--- src/rtl/machine_cycle_sequencer_if.sv ---
// Control/status bundle between the sequencer and the processor core.
// The master side drives run controls; the slave side returns the phase code.
interface machine_cycle_sequencer_if #(
    parameter int CNT_WIDTH = 16
);
    logic                 enable;
    logic                 step_mode;
    logic                 step_req;
    logic                 halt_req;
    logic [2:0]           count_state;
    logic                 flag;
    logic [CNT_WIDTH-1:0] instr_count;
    logic                 halted;

    modport master (
        output enable,
        output step_mode,
        output step_req,
        output halt_req,
        input  count_state,
        input  flag,
        input  instr_count,
        input  halted
    );

    modport slave (
        input  enable,
        input  step_mode,
        input  step_req,
        input  halt_req,
        output count_state,
        output flag,
        output instr_count,
        output halted
    );
endinterface

--- src/rtl/machine_cycle_sequencer.sv ---
// Machine-cycle phase sequencer: steps FETCH..LAST per instruction,
// with free-run, single-step and boundary halt, plus a retired counter.
module machine_cycle_sequencer #(
    parameter int MAXIMUM_VALUE = 6,
    parameter int CNT_WIDTH     = 16
) (
    input  logic                      clk,
    input  logic                      reset,
    machine_cycle_sequencer_if.slave  bus
);
    localparam logic [2:0] LAST = 3'(MAXIMUM_VALUE - 1);

    typedef enum logic [1:0] {
        IDLE = 2'd0,
        RUN  = 2'd1,
        HALT = 2'd2
    } state_t;

    state_t               state;
    state_t               state_nx;
    logic [2:0]           phase;
    logic [2:0]           phase_nx;
    logic [CNT_WIDTH-1:0] count;
    logic [CNT_WIDTH-1:0] count_nx;
    logic                 start;

    // A parked sequencer launches only when no halt is pending.
    assign start = !bus.halt_req && (!bus.step_mode || bus.step_req);

    always_ff @(posedge clk or negedge reset) begin
        if (!reset) begin
            state <= IDLE;
            phase <= 3'd0;
            count <= '0;
        end else begin
            state <= state_nx;
            phase <= phase_nx;
            count <= count_nx;
        end
    end

    always_comb begin
        state_nx = state;
        phase_nx = phase;
        count_nx = count;
        if (bus.enable) begin
            case (state)
                IDLE, HALT: begin
                    if (start) begin
                        state_nx = RUN;
                        phase_nx = 3'd1;
                    end
                end
                RUN: begin
                    if (phase == LAST) begin
                        count_nx = count + 1'b1;
                        // Halt and step only take effect on an instruction boundary.
                        if (bus.halt_req || bus.step_mode) begin
                            state_nx = HALT;
                            phase_nx = 3'd0;
                        end else begin
                            phase_nx = 3'd1;
                        end
                    end else begin
                        phase_nx = phase + 3'd1;
                    end
                end
                default: begin
                    state_nx = IDLE;
                    phase_nx = 3'd0;
                end
            endcase
        end
    end

    always_comb begin
        bus.count_state = phase;
        bus.flag        = (state == RUN) && (phase == LAST);
        bus.instr_count = count;
        bus.halted      = (state == HALT);
    end
endmodule

--- src/flat_wrapper.sv ---
// flat-port wrapper written by rule: the top's interface ports become plain ports
module machine_cycle_sequencer_flat 
#(
    parameter int MAXIMUM_VALUE = 6,
    parameter int CNT_WIDTH     = 16
)
  (clk, reset, bus_enable, bus_step_mode, bus_step_req, bus_halt_req, bus_count_state, bus_flag, bus_instr_count, bus_halted);
  machine_cycle_sequencer_if #(.CNT_WIDTH(CNT_WIDTH)) bus_i ();
  input  logic clk;
  input  logic reset;
  input wire logic [$bits(bus_i.enable)-1:0] bus_enable;
  input wire logic [$bits(bus_i.step_mode)-1:0] bus_step_mode;
  input wire logic [$bits(bus_i.step_req)-1:0] bus_step_req;
  input wire logic [$bits(bus_i.halt_req)-1:0] bus_halt_req;
  output wire logic [$bits(bus_i.count_state)-1:0] bus_count_state;
  output wire logic [$bits(bus_i.flag)-1:0] bus_flag;
  output wire logic [$bits(bus_i.instr_count)-1:0] bus_instr_count;
  output wire logic [$bits(bus_i.halted)-1:0] bus_halted;
  assign bus_i.enable = bus_enable;
  assign bus_i.step_mode = bus_step_mode;
  assign bus_i.step_req = bus_step_req;
  assign bus_i.halt_req = bus_halt_req;
  assign bus_count_state = bus_i.count_state;
  assign bus_flag = bus_i.flag;
  assign bus_instr_count = bus_i.instr_count;
  assign bus_halted = bus_i.halted;
  machine_cycle_sequencer #(.MAXIMUM_VALUE(MAXIMUM_VALUE), .CNT_WIDTH(CNT_WIDTH)) u_core (.clk(clk), .reset(reset), .bus(bus_i));
endmodule
--- config.mk ---
export PLATFORM = asap7
export DESIGN_NAME = machine_cycle_sequencer_flat
export DESIGN_NICKNAME = d
export VERILOG_FILES = /design/src/rtl/machine_cycle_sequencer_if.sv /design/src/rtl/machine_cycle_sequencer.sv /design/src/flat_wrapper.sv
export SDC_FILE = /design/constraint.sdc
export NUM_CORES = 1
export LEC_CHECK = 0
export BUFFER_PORTS_ARGS = -buffer_cell BUFx4_ASAP7_75t_R
export CORE_UTILIZATION = 48
export CORNER = TC
export CTS_CLUSTER_DIAMETER = 8
export DETAILED_ROUTE_END_ITERATION = 16
export PLACE_DENSITY = 0.76
export REMOVE_ABC_BUFFERS = 1
export SETUP_SLACK_MARGIN = 50.0
export SLEW_MARGIN = 40
export SYNTH_ARGS = -nofsm -noshare
export SYNTH_HDL_FRONTEND = slang
export SYNTH_SLANG_ARGS = --single-unit
--- constraint.sdc ---
# times in ps, capacitances in fF
create_clock -name clk -period 280 [get_ports clk]
set_input_delay 42 -clock clk [delete_from_list [all_inputs] [get_ports clk]]
set_output_delay 42 -clock clk [all_outputs]
set_load 5 [all_outputs]
--- asap7_excerpts/config.mk ---
# From asap7/config.mk (excerpt)
# A value set with ?= is a default, which the design's own settings replace.
export DONT_USE_CELLS          = *x1p*_ASAP7* *xp*_ASAP7*
export DONT_USE_CELLS          += SDF* ICG*
export MIN_ROUTING_LAYER       ?= M2
export MIN_CLK_ROUTING_LAYER   ?= M4
export MAX_ROUTING_LAYER       ?= M7
--- asap7_excerpts/tech.lef ---
# From asap7/lef/asap7_tech_1x_201209.lef (excerpt)
LAYER M1
  TYPE ROUTING ;
  DIRECTION VERTICAL ;
  PITCH 0.036 ;
  WIDTH 0.018 ;
END M1
LAYER M2
  TYPE ROUTING ;
  DIRECTION HORIZONTAL ;
  WIDTH 0.018 ;
  PITCH 0.045 0.036 ;
END M2
LAYER M3
  TYPE ROUTING ;
  DIRECTION VERTICAL ;
  PITCH 0.036 ;
  WIDTH 0.018 ;
END M3
LAYER M4
  TYPE ROUTING ;
  DIRECTION HORIZONTAL ;
  PITCH 0.048 ;
  WIDTH 0.024 ;
END M4
LAYER M5
  TYPE ROUTING ;
  DIRECTION VERTICAL ;
  PITCH 0.048 ;
  WIDTH 0.024 ;
END M5
LAYER M6
  TYPE ROUTING ;
  DIRECTION HORIZONTAL ;
  PITCH 0.064 ;
  WIDTH 0.032 ;
END M6
LAYER M7
  TYPE ROUTING ;
  DIRECTION VERTICAL ;
  PITCH 0.064 ;
  WIDTH 0.032 ;
  TYPE ROUTING ;
  DIRECTION VERTICAL ;
END M7
# From asap7/lef/asap7sc7p5t_28_R_1x_220121a.lef (excerpt)
SITE asap7sc7p5t
  CLASS CORE ;
  SIZE 0.054 BY 0.270 ;
END asap7sc7p5t
--- asap7_excerpts/setRC.tcl ---
# From asap7/setRC.tcl (excerpt)
# Resistance in kohm and capacitance in fF, per um of wire. Final timing uses extracted values instead.
set_layer_rc -layer M2 -resistance 4.62311E-02 -capacitance 1.84542E-01
set_layer_rc -layer M3 -resistance 3.63251E-02 -capacitance 1.53955E-01
set_layer_rc -layer M4 -resistance 2.03083E-02 -capacitance 1.89434E-01
set_layer_rc -layer M5 -resistance 1.93005E-02 -capacitance 1.71593E-01
set_layer_rc -layer M6 -resistance 1.18619E-02 -capacitance 1.76146E-01
set_layer_rc -layer M7 -resistance 1.25311E-02 -capacitance 1.47030E-01
set_wire_rc -signal -resistance 3.23151E-02 -capacitance 1.73323E-01
set_wire_rc -clock -resistance 5.13971E-02 -capacitance 1.44549E-01
--- asap7_excerpts/cells.lib ---
/* Excerpt of the cell library that the flow read, with its values unchanged. It holds, for a
   selection of cell families, the type with the most total area after synthesis of the first run.
   It also covers part of the worst setup path after layout of the first run. Some of that path's
   arcs have their delay table, with only the index points near the path's slews and loads. Where
   several tables fit an arc's edges, the slowest sets its delay; tables that set no delay on this
   path are left out. The other tables are samples, cut to their first index points. All files have
   the units and conditions of the first. Other cells, attributes and tables are omitted. */
/* asap7/lib/NLDM/asap7sc7p5t_AO_RVT_TT_nldm_211120.lib.gz */
library (asap7sc7p5t_AO_RVT_TT_nldm_211120) {
  delay_model : table_lookup;
  capacitive_load_unit (1,ff);
  leakage_power_unit : "1pW";
  time_unit : "1ps";
  voltage_unit : "1V";
  nom_temperature : 25;
  nom_voltage : 0.7;
  operating_conditions (PVT_0P7V_25C) {
    process : 1;
    temperature : 25;
    voltage : 0.7;
  }
  cell (AO21x1_ASAP7_75t_R) {
    area : 0.08748;
    leakage_power () {
      value : 121.333;
    }
    pin (Y) {
      direction : output;
      function : "(A1 * A2) + (B)";
      max_capacitance : 46.08;
    }
    pin (A1) {
      direction : input;
      capacitance : 0.556025;
    }
    pin (A2) {
      direction : input;
      capacitance : 0.57002;
    }
    pin (B) {
      direction : input;
      capacitance : 0.570737;
    }
  }
}
/* asap7/lib/NLDM/asap7sc7p5t_INVBUF_RVT_TT_nldm_220122.lib.gz */
library (asap7sc7p5t_INVBUF_RVT_TT_nldm_211120) {
  lu_table_template (delay_template_7x7_x1) {
    variable_1 : input_net_transition;
    variable_2 : total_output_net_capacitance;
  }
  cell (BUFx3_ASAP7_75t_R) {
    area : 0.08748;
    pin (Y) {
      direction : output;
      function : "A";
      max_capacitance : 92.16;
      timing () {
        related_pin : "A";
        timing_sense : positive_unate;
        timing_type : combinational;
        cell_fall (delay_template_7x7_x1) {
          index_1 ("10, 20, 40, 80");
          index_2 ("1.44, 2.88");
          values ( \
            "18.3329, 20.5664", \
            "22.0225, 24.2364", \
            "28.2286, 30.5576", \
            "36.802, 39.3076" \
          );
        }
      }
    }
    pin (A) {
      direction : input;
      capacitance : 0.62959;
    }
  }
  cell (INVx1_ASAP7_75t_R) {
    area : 0.04374;
    leakage_power () {
      value : 51.1588;
    }
    pin (Y) {
      direction : output;
      function : "!A";
      max_capacitance : 46.08;
      timing () {
        related_pin : "A";
        timing_sense : negative_unate;
        timing_type : combinational;
        cell_fall (delay_template_7x7_x1) {
          index_1 ("10, 20, 40");
          index_2 ("0.72, 1.44");
          values ( \
            "7.71302, 10.1596", \
            "10.1061, 13.3743", \
            "13.269, 17.8226" \
          );
        }
      }
    }
    pin (A) {
      direction : input;
      capacitance : 0.619928;
    }
  }
}
/* asap7/lib/NLDM/asap7sc7p5t_SEQ_RVT_TT_nldm_220123.lib */
library (asap7sc7p5t_SEQ_RVT_TT_nldm_220123) {
  lu_table_template (delay_template_7x7) {
    variable_1 : input_net_transition;
    variable_2 : total_output_net_capacitance;
  }
  power_lut_template (passive_power_template_7x1) {
    variable_1 : input_transition_time;
  }
  cell (DFFASRHQNx1_ASAP7_75t_R) {
    area : 0.37908;
    leakage_power () {
      value : 288.555;
    }
    pin (QN) {
      direction : output;
      function : "IQN";
      max_capacitance : 46.08;
      timing () {
        related_pin : "CLK";
        timing_sense : non_unate;
        timing_type : rising_edge;
        cell_rise (delay_template_7x7) {
          index_1 ("20, 40");
          index_2 ("0.72, 1.44");
          values ( \
            "56.3661, 61.5683", \
            "61.9452, 67.1315" \
          );
        }
      }
    }
    pin (CLK) {
      direction : input;
      capacitance : 0.462899;
      internal_power () {
        when : "(!D * !RESETN * !SETN * !QN)";
        rise_power (passive_power_template_7x1) {
          index_1 ("5, 10");
          values ( \
            "0.267014, 0.264108" \
          );
        }
      }
    }
    pin (D) {
      direction : input;
      capacitance : 0.561679;
    }
    pin (RESETN) {
      direction : input;
      capacitance : 0.73979;
    }
    pin (SETN) {
      direction : input;
      capacitance : 1.07945;
    }
    ff (IQN,IQNN) {
      clear : "!SETN";
      clocked_on : "CLK";
      next_state : "!D";
      preset : "!RESETN";
    }
  }
}
/* asap7/lib/NLDM/asap7sc7p5t_SIMPLE_RVT_TT_nldm_211120.lib.gz */
library (asap7sc7p5t_SIMPLE_RVT_TT_nldm_211120) {
  lu_table_template (delay_template_7x7_x1) {
    variable_1 : input_net_transition;
    variable_2 : total_output_net_capacitance;
  }
  cell (OR4x1_ASAP7_75t_R) {
    area : 0.10206;
    leakage_power () {
      value : 88.8269;
    }
    pin (Y) {
      direction : output;
      function : "(A) + (B) + (C) + (D)";
      max_capacitance : 46.08;
      timing () {
        related_pin : "B";
        timing_sense : positive_unate;
        timing_type : combinational;
        cell_fall (delay_template_7x7_x1) {
          index_1 ("5, 10, 20");
          index_2 ("0.72, 1.44, 2.88, 5.76");
          values ( \
            "34.338, 38.4063, 45.0185, 56.0514", \
            "35.3552, 39.434, 46.0291, 57.0658", \
            "37.5363, 41.6042, 48.1986, 59.2439" \
          );
        }
      }
    }
    pin (A) {
      direction : input;
      capacitance : 0.596175;
    }
    pin (B) {
      direction : input;
      capacitance : 0.551855;
    }
    pin (C) {
      direction : input;
      capacitance : 0.547777;
    }
    pin (D) {
      direction : input;
      capacitance : 0.567232;
    }
  }
  cell (XNOR2x2_ASAP7_75t_R) {
    area : 0.16038;
    leakage_power () {
      value : 236.537;
    }
    pin (Y) {
      direction : output;
      function : "(A * B) + (!A * !B)";
      max_capacitance : 92.16;
      timing () {
        related_pin : "B";
        timing_sense : negative_unate;
        timing_type : combinational;
        when : "!A";
        cell_rise (delay_template_7x7_x1) {
          index_1 ("5, 10, 20, 40");
          index_2 ("1.44, 2.88");
          values ( \
            "28.2009, 31.5034", \
            "29.7374, 33.0178", \
            "32.7222, 36.0274", \
            "37.669, 40.9712" \
          );
        }
      }
    }
    pin (A) {
      direction : input;
      capacitance : 0.972655;
    }
    pin (B) {
      direction : input;
      capacitance : 0.940348;
    }
  }
}
After elaboration in Yosys (flattened, before gate mapping). Cells that the tools add are included.

Register bits: 21. Input bits: 6. Output and inout port bits: 21. Logic and storage cells: 30.

Add/sub/neg operators: 2. Equality and inequality tests: 6. Mux-type cells: 8. Reductions and logical operators: 11.

Operators by type and width (number): adder 16 x 1 -> 16 bit, second input constant (1); two-way mux 2 bit (3); two-way mux 3 bit (2); inequality test 2 x 1 -> 1 bit, second input constant (3); case mux 3 bit (2 select lines) (1); case mux 2 bit (2 select lines) (1); AND reduction 4 bit (1); adder 3 x 1 -> 3 bit, second input constant (1); == test 3 bit, second input constant (1); AND reduction 3 bit (1); == test 2 x 1 -> 1 bit, second input constant (1); == test 2 bit, second input constant (1); logical AND 1 bit (2); zero test 1 bit (2); zero test 2 bit (1); logical OR 1 bit (2); AND reduction 2 bit (1); OR reduction 2 bit (1); two-way mux 1 bit (1).

Depth between registers and ports, before layout. Gate-level depths: netlist of the first run.

Depth after elaboration: 5. Depth in mapped cells: 6. Depth with buffers taken out: 6.

Least setup slack after synthesis of the first run. OpenSTA, ideal clock, no wires.

Path type: register to register. From: register u_core.phase[1], in the netlist u_core.bus.count_state[1]. To: register u_core.count[12], in the netlist u_core.bus.instr_count[12]. Setup time: 27.9 ps. Arrival: 274.1 ps. Required time: 252.1 ps. Path slack: -22.1 ps. Cell stages (with the launch flop): 6. Buffers on the path: 0. Period minus slack after synthesis: 302.1 ps. Cell sequence: DFFASRHQNx1 INVx2 OR5x1 OR5x1 OR5x1 XNOR2x1.

Cells in the longest elaborated chain, start to end: 2.

RTL lines: start, declared (line machine_cycle_sequencer.sv:21) `logic [2:0] phase;`; start signal, assigned (line machine_cycle_sequencer.sv:37) `phase <= phase_nx;`; == test 3 bit (line machine_cycle_sequencer.sv:55) `if (phase == LAST) begin`; AND reduction 3 bit (no source line); end signal, assigned (line machine_cycle_sequencer.sv:38) `count <= count_nx;`; end, declared (line machine_cycle_sequencer.sv:23) `logic [CNT_WIDTH-1:0] count;`.

Every way passes these cells. A chain may end at the register's enable or synchronous reset.

Worst setup path in the final report of the first run.
From: register u_core.state[1]. To: register u_core.count[14], in the netlist u_core.bus.instr_count[14].

Cells in the longest elaborated chain, start to end: 2.

RTL lines: start, declared (line machine_cycle_sequencer.sv:19) `state_t state;`; start signal, assigned (line machine_cycle_sequencer.sv:36) `state <= state_nx;`; == test 2 x 1 -> 1 bit (line machine_cycle_sequencer.sv:47) `case (state)`; AND reduction 3 bit (no source line).

Every way passes these cells.

Use of the excerpt's cells after synthesis of the first run.
Instances and area: DFFASRHQNx1 (number 21, area of all instances 7.961 sq um); XNOR2x2 (number 15, area of all instances 2.406 sq um); INVx1 (number 23, area of all instances 1.006 sq um); OR4x1 (number 7, area of all instances 0.714 sq um); AO21x1 (number 5, area of all instances 0.437 sq um); types not in the excerpt (15) (number 31, area of all instances 3.047 sq um); total (number 102, area of all instances 15.571 sq um).

Slew, load and delay along the final worst setup path of the first run. Extracted parasitics: loads include the wires, and delays are computed at the effective capacitance, not at the whole load.

Path type: register to register. Clock arrival at the launching flip-flop: 45.3 ps.

Arcs: DFFASRHQNx1 (pins CLK->QN, edge in and out rise->rise, input wire delay 0.0 ps, input slew 34.5 ps, fanout 2, output load 1.35 fF, arc delay 65.0 ps, output arrival 110.3 ps); INVx1 (pins A->Y, edge in and out rise->fall, input wire delay 0.0 ps, input slew 25.3 ps, fanout 2, output load 1.27 fF, arc delay 13.7 ps, output arrival 124.0 ps); OR5x1 (pins E->Y, edge in and out fall->fall, input wire delay 0.1 ps, input slew 14.8 ps, fanout 2, output load 1.42 fF, arc delay 51.8 ps, output arrival 175.9 ps); BUFx3 (pins A->Y, edge in and out fall->fall, input wire delay 0.1 ps, input slew 21.5 ps, fanout 3, output load 1.91 fF, arc delay 23.2 ps, output arrival 199.2 ps); OR4x1 (pins B->Y, edge in and out fall->fall, input wire delay 0.1 ps, input slew 9.3 ps, fanout 3, output load 1.97 fF, arc delay 41.6 ps, output arrival 240.9 ps); OR5x1 (pins B->Y, edge in and out fall->fall, input wire delay 0.2 ps, input slew 23.4 ps, fanout 1, output load 0.92 fF, arc delay 45.4 ps, output arrival 286.6 ps); XNOR2x2 (pins B->Y, edge in and out fall->rise, input wire delay 0.1 ps, input slew 17.5 ps, fanout 1, output load 0.60 fF, arc delay 30.0 ps, output arrival 316.7 ps).

Arrival: 316.7 ps. Required time: 311.0 ps. Path slack: -5.7 ps.

==> results of run 1 <==
[synthesized netlist by cell type]
master / number
AND2x2: 3
AND3x1: 2
AND4x1: 1
AO21x1: 5
AO221x1: 1
AO22x1: 1
DFFASRHQNx1: 21
INVx1: 23
INVx2: 1
NAND2x1: 2
NOR2x1: 4
OA21x2: 2
OAI21x1: 2
OR2x2: 1
OR3x1: 5
OR4x1: 7
OR5x1: 4
TIEHIx1: 1
XNOR2x1: 1
XNOR2x2: 15
[per-stage QoR]
step | power [W] | utilization
floorplan | 0.0002037 | -
global placement | 0.0002568 | 0.7058
detailed placement | 0.0002590 | 0.7058
CTS | 0.0003033 | 0.7279
global route | 0.0003230 | 0.7476
finish | 0.0003131 | 0.7476
[power breakdown]
part	internal (W)	leakage [nW]	switching, W
sequential	0.0000953	3.66	0.0000103
clock	0.0000146	0.273	0.0000260
combinational	0.0000853	13.3	0.0000815
total	0.000195	17.2	0.000118
[flip-flops by register name, summed over array words and instances, names as in the netlist]
register                cells
u_core.state                2
u_core.bus.count_state      3
u_core.bus.instr_count     16
[path summary, 6_finish.rpt]
kind                                             from                    endpoint  cells past startpoint
min in group clk                           bus_enable   u_core.bus.count_state[2]                      3
setup reg to reg                      u_core.state[1]  u_core.bus.instr_count[14]                      6
hold / removal                                  reset   u_core.bus.instr_count[6]                      2
hold reg to reg            u_core.bus.instr_count[15]  u_core.bus.instr_count[15]                      2
max in group asynchronous                       reset   u_core.bus.count_state[1]                      2
setup / recovery                      u_core.state[1]  u_core.bus.instr_count[14]                      6
[per-layer routing]
metal,share of wire,up-vias,wire length [um],global-route usage
M1,-,454,-,-
M4,0.088,14,25,0.02049
M5,0.032,0,9,0.02165
M6,0,0,0,0
M3,0.50,55,142,0.1251
M2,0.38,606,107,0.1375
M7,0,-,0,0
[what timing repair did]
action | CTS | global route
hold endpoints to repair | 21 | 0
setup endpoints to repair | 17 | 23
pin swaps | 9 | 8
gates resized for setup | 2 | 5
cloned | 0 | 0
setup buffers | 3 | 6
hold buffers | 1 | 0
[cell families (layout without fill, tap and decap cells)]
kind of cell    count (synthesis)  count (layout)  share of synthesized area
xor+xnor                       16              16                     0.1657
compound gates                 11              11                    0.07397
buf+inv                        24              77                    0.06835
flops                          21              21                     0.5112
other cells                     1              21                   0.002809
simple gates                   29              29                     0.1779
[cell type report]
class | count | area share
flip-flops and latches | 21 | 0.3511
multi-input cells | 56 | 0.2868
repair buffers | 49 | 0.2103
well taps | 40 | 0.05145
inverters | 24 | 0.04695
tie cells | 21 | 0.04051
clock buffers | 4 | 0.01286
==> flow_summary.json, run 1 <==
{
  "status": "finished, violations left",
  "violations": "negative setup slack",
  "max_cap_violations": 0,
  "post_drt_wl_per_cell_um": 1.321,
  "relSlewSlack": 0.8300,
  "die_h_um": 7.695,
  "grt_pass1_vias": 1082,
  "clk_latency_ps": 46,
  "core-area_um2": 30.33,
  "critPathMaxFanout": 3,
  "crit_slowest_cell": "DFFASRHQNx1",
  "slowest_delay_ps": 65,
  "reg2reg_setup_slack_ps": -6,
  "place_area_um2": 21.40,
  "yosys-top-cells-area": "DFFASRHQNx1 (51%), XNOR2x2 (15%), INVx1 (6.5%)",
  "synth_area_per_cell_um2": 0.1527,
  "cpLargestDelayFamily": "simple AND/OR/NAND/NOR gates",
  "post_synth_num_cell_types": 20,
  "cts_root_buf": "BUFx2",
  "hold_viol_final": 0,
  "dp_slack_ps": -8.977,
  "grt_pass1_wl_um": 482,
  "dr.pass1.iters": 2,
  "fin_setup_tns_ps": -11.65,
  "grt_max_degree": 22,
  "path_common_cell": "OR5x1",
  "drc": 0,
  "dieWidth_um": 7.695,
  "drt-vias-per-instance": 5.251,
  "fin_nets": 182,
  "fin_crit_ps": 285.7,
  "yosysTopAreaCellShare": 0.5112,
  "crit_arrival_ps": 317,
  "synth_top_area_cell": "DFFASRHQNx1",
  "fill_cells": 168,
  "fin_skew_ps": 4.183,
  "rows": 20,
  "synth-seq-area-share": 0.5112,
  "maxSlewViolCount": 0,
  "fin_hold_ws_ps": 10.55,
  "finalWeightedCongestion": 0.4926,
  "finalSetupViolations": 3,
  "end_kind": "register",
  "cts-buffers-inserted": 3,
  "ys.warnings.count": 1,
  "synthesis.instances": 102,
  "fin_ws_ps": -5.710,
  "portBuffers": 26,
  "start_kind": "register",
  "hold_class": "in -> async",
  "grt_use_total": 0.06236,
  "dp.cells": 201,
  "drive_above_1_share": 0.4286,
  "syn_area_um2": 15.57,
  "post-route-period-util": 1.020,
  "crit_chain": "INVx1, OR5x1, BUFx3, OR4x1, OR5x1, XNOR2x2",
  "clk_pin_slew_ps": 35,
  "p_leak_nw": 17.21,
  "cts_tree": "done",
  "final_common_cell": "INVx1",
  "num_vias": 1129,
  "dieArea_um2": 59.21,
  "htreeDepth": 1,
  "ant_nets": 0,
  "diodes": 0,
  "top_level_ports": 27,
  "start_util": 0.5135,
  "tightest_slew_ps": 54.39,
  "drt_iter0_drc": 10,
  "criticalPathCategory": "reg -> reg",
  "wl_um": 284,
  "grt_overflow": 0,
  "cp_num_buf_inv": 2,
  "multiInputGateArea_um2": 6.503,
  "final_cell_mix": "INVx1 (23), BUFx3 (22), DFFASRHQNx1 (21), TIEHIx1 (21), BUFx4 (20)",
  "hpwlAfterDp_um": 229.7,
  "ys_ff_latch": 21,
  "ir_drop_uv": 9588,
  "fin_area_um2": 22.67,
  "timing.fmax_mhz": 3500,
  "regArea_um2": 7.961,
  "required_ps": 311,
  "stdcell_count": 215,
  "clock_sinks": 21,
  "power.density_nw_per_um2": 13810,
  "clockBufferDepth": 2,
  "rsz0062_at_grt": "true",
  "syn_to_final_growth_pct": 45.60
}
(Power assumes the default switching activity.)
==> inputs of run 2 (changes only) <==
Settings changed: SKIP_CTS_REPAIR_TIMING set to 1.
==> flow_summary.json, run 2 (synthesis gave the netlist of run 1 again) <==
{
  "status": "finished, violations left",
  "violations": "negative setup slack",
  "intPower_w": 0.0001954,
  "fin_area_um2": 22.69,
  "clk_latency_ps": 47,
  "grt_max_degree": 22,
  "cts-buffers-inserted": 3,
  "drt-vias-per-instance": 5.428,
  "grt_use_m3": 0.1241,
  "crit_arrival_ps": 321,
  "cts_root_buf": "BUFx2",
  "drive_above_1_share": 0.4286,
  "final_common_cell": "INVx1",
  "p_leak_nw": 17.24,
  "hold_viol_final": 0,
  "grt_util_m2": 0.1349,
  "clockBufferDepth": 2,
  "switching_share": 0.3772,
  "final_cell_mix": "INVx1 (23), BUFx3 (22), DFFASRHQNx1 (21), TIEHIx1 (21), BUFx4 (19)",
  "start_util": 0.5135,
  "seqPwrFrac": 0.339,
  "dieArea_um2": 59.21,
  "top_level_ports": 27,
  "gr-usage-m4": 0.02120,
  "ant_nets": 0,
  "fin_nets": 182,
  "power.density_nw_per_um2": 13830,
  "post_drt_wl_per_cell_um": 1.353,
  "rsz0062_at_grt": "true",
  "grt_pass1_wl_um": 477,
  "r2r_cells": 6,
  "grt_use_total": 0.06174,
  "finalSetupViolations": 4,
  "grt_pass1_vias": 1059,
  "drt_iter0_drc": 15,
  "start_kind": "register",
  "relSlewSlack": 0.8270,
  "post-route-period-util": 1.033,
  "rows": 20,
  "syn_to_final_growth_pct": 45.70,
  "finalWeightedCongestion": 0.4926,
  "tightest_slew_ps": 55.35,
  "portBuffers": 26,
  "dp.cells": 201,
  "diodes": 0,
  "dieWidth_um": 7.695,
  "ir_drop_uv": 9268,
  "place_area_um2": 21.40,
  "largest_reg_flops": 16,
  "required_ps": 312,
  "maxSlewViolCount": 0,
  "cts_tree": "done",
  "stdcell_count": 215,
  "fin_util": 0.7481,
  "hpwlAfterDp_um": 229.7,
  "p_comb_frac": 0.530,
  "fin_setup_tns_ps": -28.16,
  "clock_sinks": 21,
  "clk_pin_slew_ps": 36,
  "fin_skew_ps": 4.211,
  "end_kind": "register",
  "p_sw_w": 0.0001183,
  "critPathMaxFanout": 3,
  "dr.pass1.iters": 2,
  "core-area_um2": 30.33,
  "hold_class": "in -> async",
  "drc": 0,
  "max_cap_violations": 0,
  "num_vias": 1167,
  "grt_overflow": 0,
  "p_clk_frac": 0.131,
  "wl_um": 291,
  "busiest_layer": "M2",
  "timing.fmax_mhz": 3457,
  "criticalPathCategory": "reg -> reg",
  "fin_ws_ps": -9.293,
  "htreeDepth": 1,
  "fin_crit_ps": 289.3,
  "die_h_um": 7.695
}
==> run 2: cell types whose count changed in the layout (fill, tap and decap cells not counted) <==
cell / delta
BUFx4f: +1
BUFx4: -1
==> run 2: final timing paths <==
check | to | from | slack (ps)
max | u_core.bus.instr_count[14] | u_core.state[1] | -9
min | u_core.bus.instr_count[4] | reset | 11
min reg2reg | u_core.bus.instr_count[15] | u_core.bus.instr_count[15] | 78
max reg2reg | u_core.bus.instr_count[14] | u_core.state[1] | -9
min in group clk | u_core.bus.count_state[2] | bus_enable | 40
max in group asynchronous | u_core.bus.count_state[2] | reset | 246
==> run 2: final cells by class <==
type	count	area [um2]
clock buffer	4	0.2916
fill	163	7.640
inverter	24	1.064
multi-input combinational	56	6.503
sequential	21	7.961
tap	40	1.166
tie	21	0.9185
timing repair buffer	49	4.782
==> run 2: routing by layer <==
layer | wire length [um] | up-vias | share of wire
M1 | - | 453 | -
M2 | 105 | 623 | 0.36
M3 | 147 | 75 | 0.51
M4 | 29 | 16 | 0.10
M5 | 9 | 0 | 0.031
M6 | 0 | 0 | 0
M7 | 0 | - | 0
==> run 2: worst max-delay path, stage by stage (launching register included) <==
cell         delay, ps
DFFASRHQNx1         65
INVx1               13
OR5x1               52
BUFx3               24
OR4x1               44
OR5x1               46
XNOR2x2             30
==> run 2: power groups by stage <==
stage          registers [W]  clock network (W)   logic, W
3_3_place_gp        0.000109                  0   0.000148
2_1_floorplan       0.000115                  0  0.0000885
6_report            0.000106          0.0000411   0.000166
5_1_grt             0.000107          0.0000439   0.000172
3_5_place_dp        0.000109                  0   0.000150
4_1_cts             0.000106          0.0000416   0.000151
==> run 2: through the flow <==
stage                power, W  hold slack [ps]  worst slack [ps]
CTS                 0.0002986           -4.450            -25.81
detailed placement  0.0002590            53.09            -8.977
finish              0.0003137            10.59            -9.293
global placement    0.0002568            53.44           -0.2930
global route        0.0003232            10.37            -16.05
floorplan           0.0002037            20.84            -22.05
==> inputs of run 3 (changes only) <==
Settings changed: CELL_PAD_IN_SITES_DETAIL_PLACEMENT set to 1, CELL_PAD_IN_SITES_GLOBAL_PLACEMENT set to 1, CORE_UTILIZATION 48 to 39, PLACE_DENSITY 0.76 to not set, PLACE_DENSITY_LB_ADDON set to 0.1.
==> flow_summary.json, run 3 (synthesis gave the netlist of run 1 again) <==
{
  "status": "finished, violations left",
  "violations": "negative setup slack",
  "reg2reg_setup_slack_ps": -8,
  "drive_above_1_share": 0.4807,
  "finalWeightedCongestion": 0.4912,
  "clock_sinks": 21,
  "post_drt_wl_per_cell_um": 1.449,
  "finalSetupViolations": 5,
  "fin_ws_ps": -8.473,
  "core-area_um2": 38.90,
  "finalPower_w": 0.0003226,
  "ir_drop_uv": 4366,
  "fin_crit_ps": 288.5,
  "cts_tree": "done",
  "rows": 23,
  "rsz0062_at_grt": "true",
  "grt_overflow": 0,
  "grt_max_degree": 22,
  "hold_class": "in -> async",
  "wl_m2_um": 119,
  "fin_nets": 188,
  "ant_nets": 0,
  "criticalPathCategory": "reg -> reg",
  "diodes": 0,
  "start_util": 0.4003,
  "required_ps": 314,
  "portBuffers": 26,
  "reg2reg_to": "u_core.bus.instr_count[14]",
  "timing.fmax_mhz": 3467,
  "clk_pin_slew_ps": 39,
  "final_cell_mix": "BUFx3 (25), DFFASRHQNx1 (21), TIEHIx1 (21)",
  "largest_reg_flops": 16,
  "crit_arrival_ps": 323,
  "htreeDepth": 1,
  "final_common_cell": "BUFx3",
  "grt_pass1_wl_um": 507,
  "post-route-period-util": 1.030,
  "fin_util": 0.6106,
  "wl_m3_um": 169,
  "hold_viol_final": 0,
  "max_cap_violations": 0,
  "top_level_ports": 27,
  "power.density_nw_per_um2": 13580,
  "fin_skew_ps": 4.255,
  "end_kind": "register",
  "die_h_um": 8.318,
  "wl_m4_um": 29,
  "maxSlewViolCount": 0,
  "cts-buffers-inserted": 3,
  "cts_root_buf": "BUFx2",
  "r2r-start": "u_core.state[1]",
  "dr.pass1.iters": 3,
  "fill_cells": 293,
  "critPathMaxFanout": 4,
  "dieWidth_um": 8.318,
  "p_leak_nw": 18.86,
  "tightest_slew_ps": 52.80,
  "syn_to_final_growth_pct": 52.53,
  "drt-vias-per-instance": 5.330,
  "num_vias": 1210,
  "relSlewSlack": 0.8350,
  "clockBufferDepth": 2,
  "grt_use_total": 0.05865,
  "drc": 0,
  "hpwlAfterDp_um": 255.5,
  "grt_pass1_vias": 1173,
  "r2r_cells": 5,
  "start_kind": "register",
  "drt_iter0_drc": 32,
  "dieArea_um2": 69.19,
  "wl_um": 329,
  "clk_latency_ps": 49
}
run 3: cell count changes in the layout (fill, tap and decap cells not counted), moves of 2 or more:
cell / before / now
INVx4: 0 / 2
BUFx6f: 1 / 5
INVx2: 1 / 5
BUFx4f: 6 / 4
BUFx3: 22 / 25
INVx1: 23 / 18
run 3: stage by stage:
step,setup TNS [ps],hold slack (ps),setup slack (ps),instance area [um2],instances
4_1_cts,-23.91,-6.695,-14.27,21.88,211
5_1_grt,-78.46,6.777,-17.32,23.75,227
2_1_floorplan,-89.74,20.84,-22.05,16.45,122
3_5_place_dp,-0.1392,53.19,-0.1392,21.58,207
6_report,-21.26,8.724,-8.473,23.75,227
3_3_place_gp,0,53.28,7.381,21.58,207
run 3: how the worst max path moves through the flow:
stage | startpoint | end | slack [ps] | depth (start not counted)
4_1_cts | u_core.bus.count_state[1] | bus_flag | -14 | 4
3_3_place_gp | u_core.bus.count_state[1] | u_core.bus.instr_count[12] | 7 | 5
3_5_place_dp | u_core.bus.count_state[1] | u_core.bus.instr_count[14] | -0.1 | 5
2_1_floorplan | u_core.bus.count_state[1] | u_core.bus.instr_count[12] | -22 | 5
5_1_grt | u_core.state[1] | u_core.bus.instr_count[14] | -17 | 5
6_report | u_core.state[1] | u_core.bus.instr_count[14] | -8 | 5
run 3: report_power, final:
| part | switching, W | internal, W |
|---|---|---|
| sequential | 0.0000114 | 0.0000951 |
| combinational | 0.0000833 | 0.0000902 |
| clock | 0.0000295 | 0.0000129 |
| total | 0.000124 | 0.000198 |
run 3: cell type report:
class                      instances  area [um2]  area share
sequential                        21       7.961      0.3352
multi-input combinational         56       6.561      0.2762
timing repair buffer              55       5.497      0.2314
tap                               46       1.341     0.05648
inverter                          24       1.166     0.04911
tie                               21      0.9185     0.03867
clock buffer                       3      0.2187    0.009208
clock inverter                     1     0.08748    0.003683
run 3: critical path, stage by stage, from the launching register on:
cell and delay [ps]:
DFFASRHQNx1 66, INVx1 15, OR5x1 61, OR4x1 53, OR5x1 48, XNOR2x2 31
run 3: metal layers:
metal / part of all wire / track usage
M7: 0 / 0
M6: 0 / 0
M5: 0.030 / 0.02498
M4: 0.088 / 0.02317
M3: 0.51 / 0.1241
M2: 0.36 / 0.1143
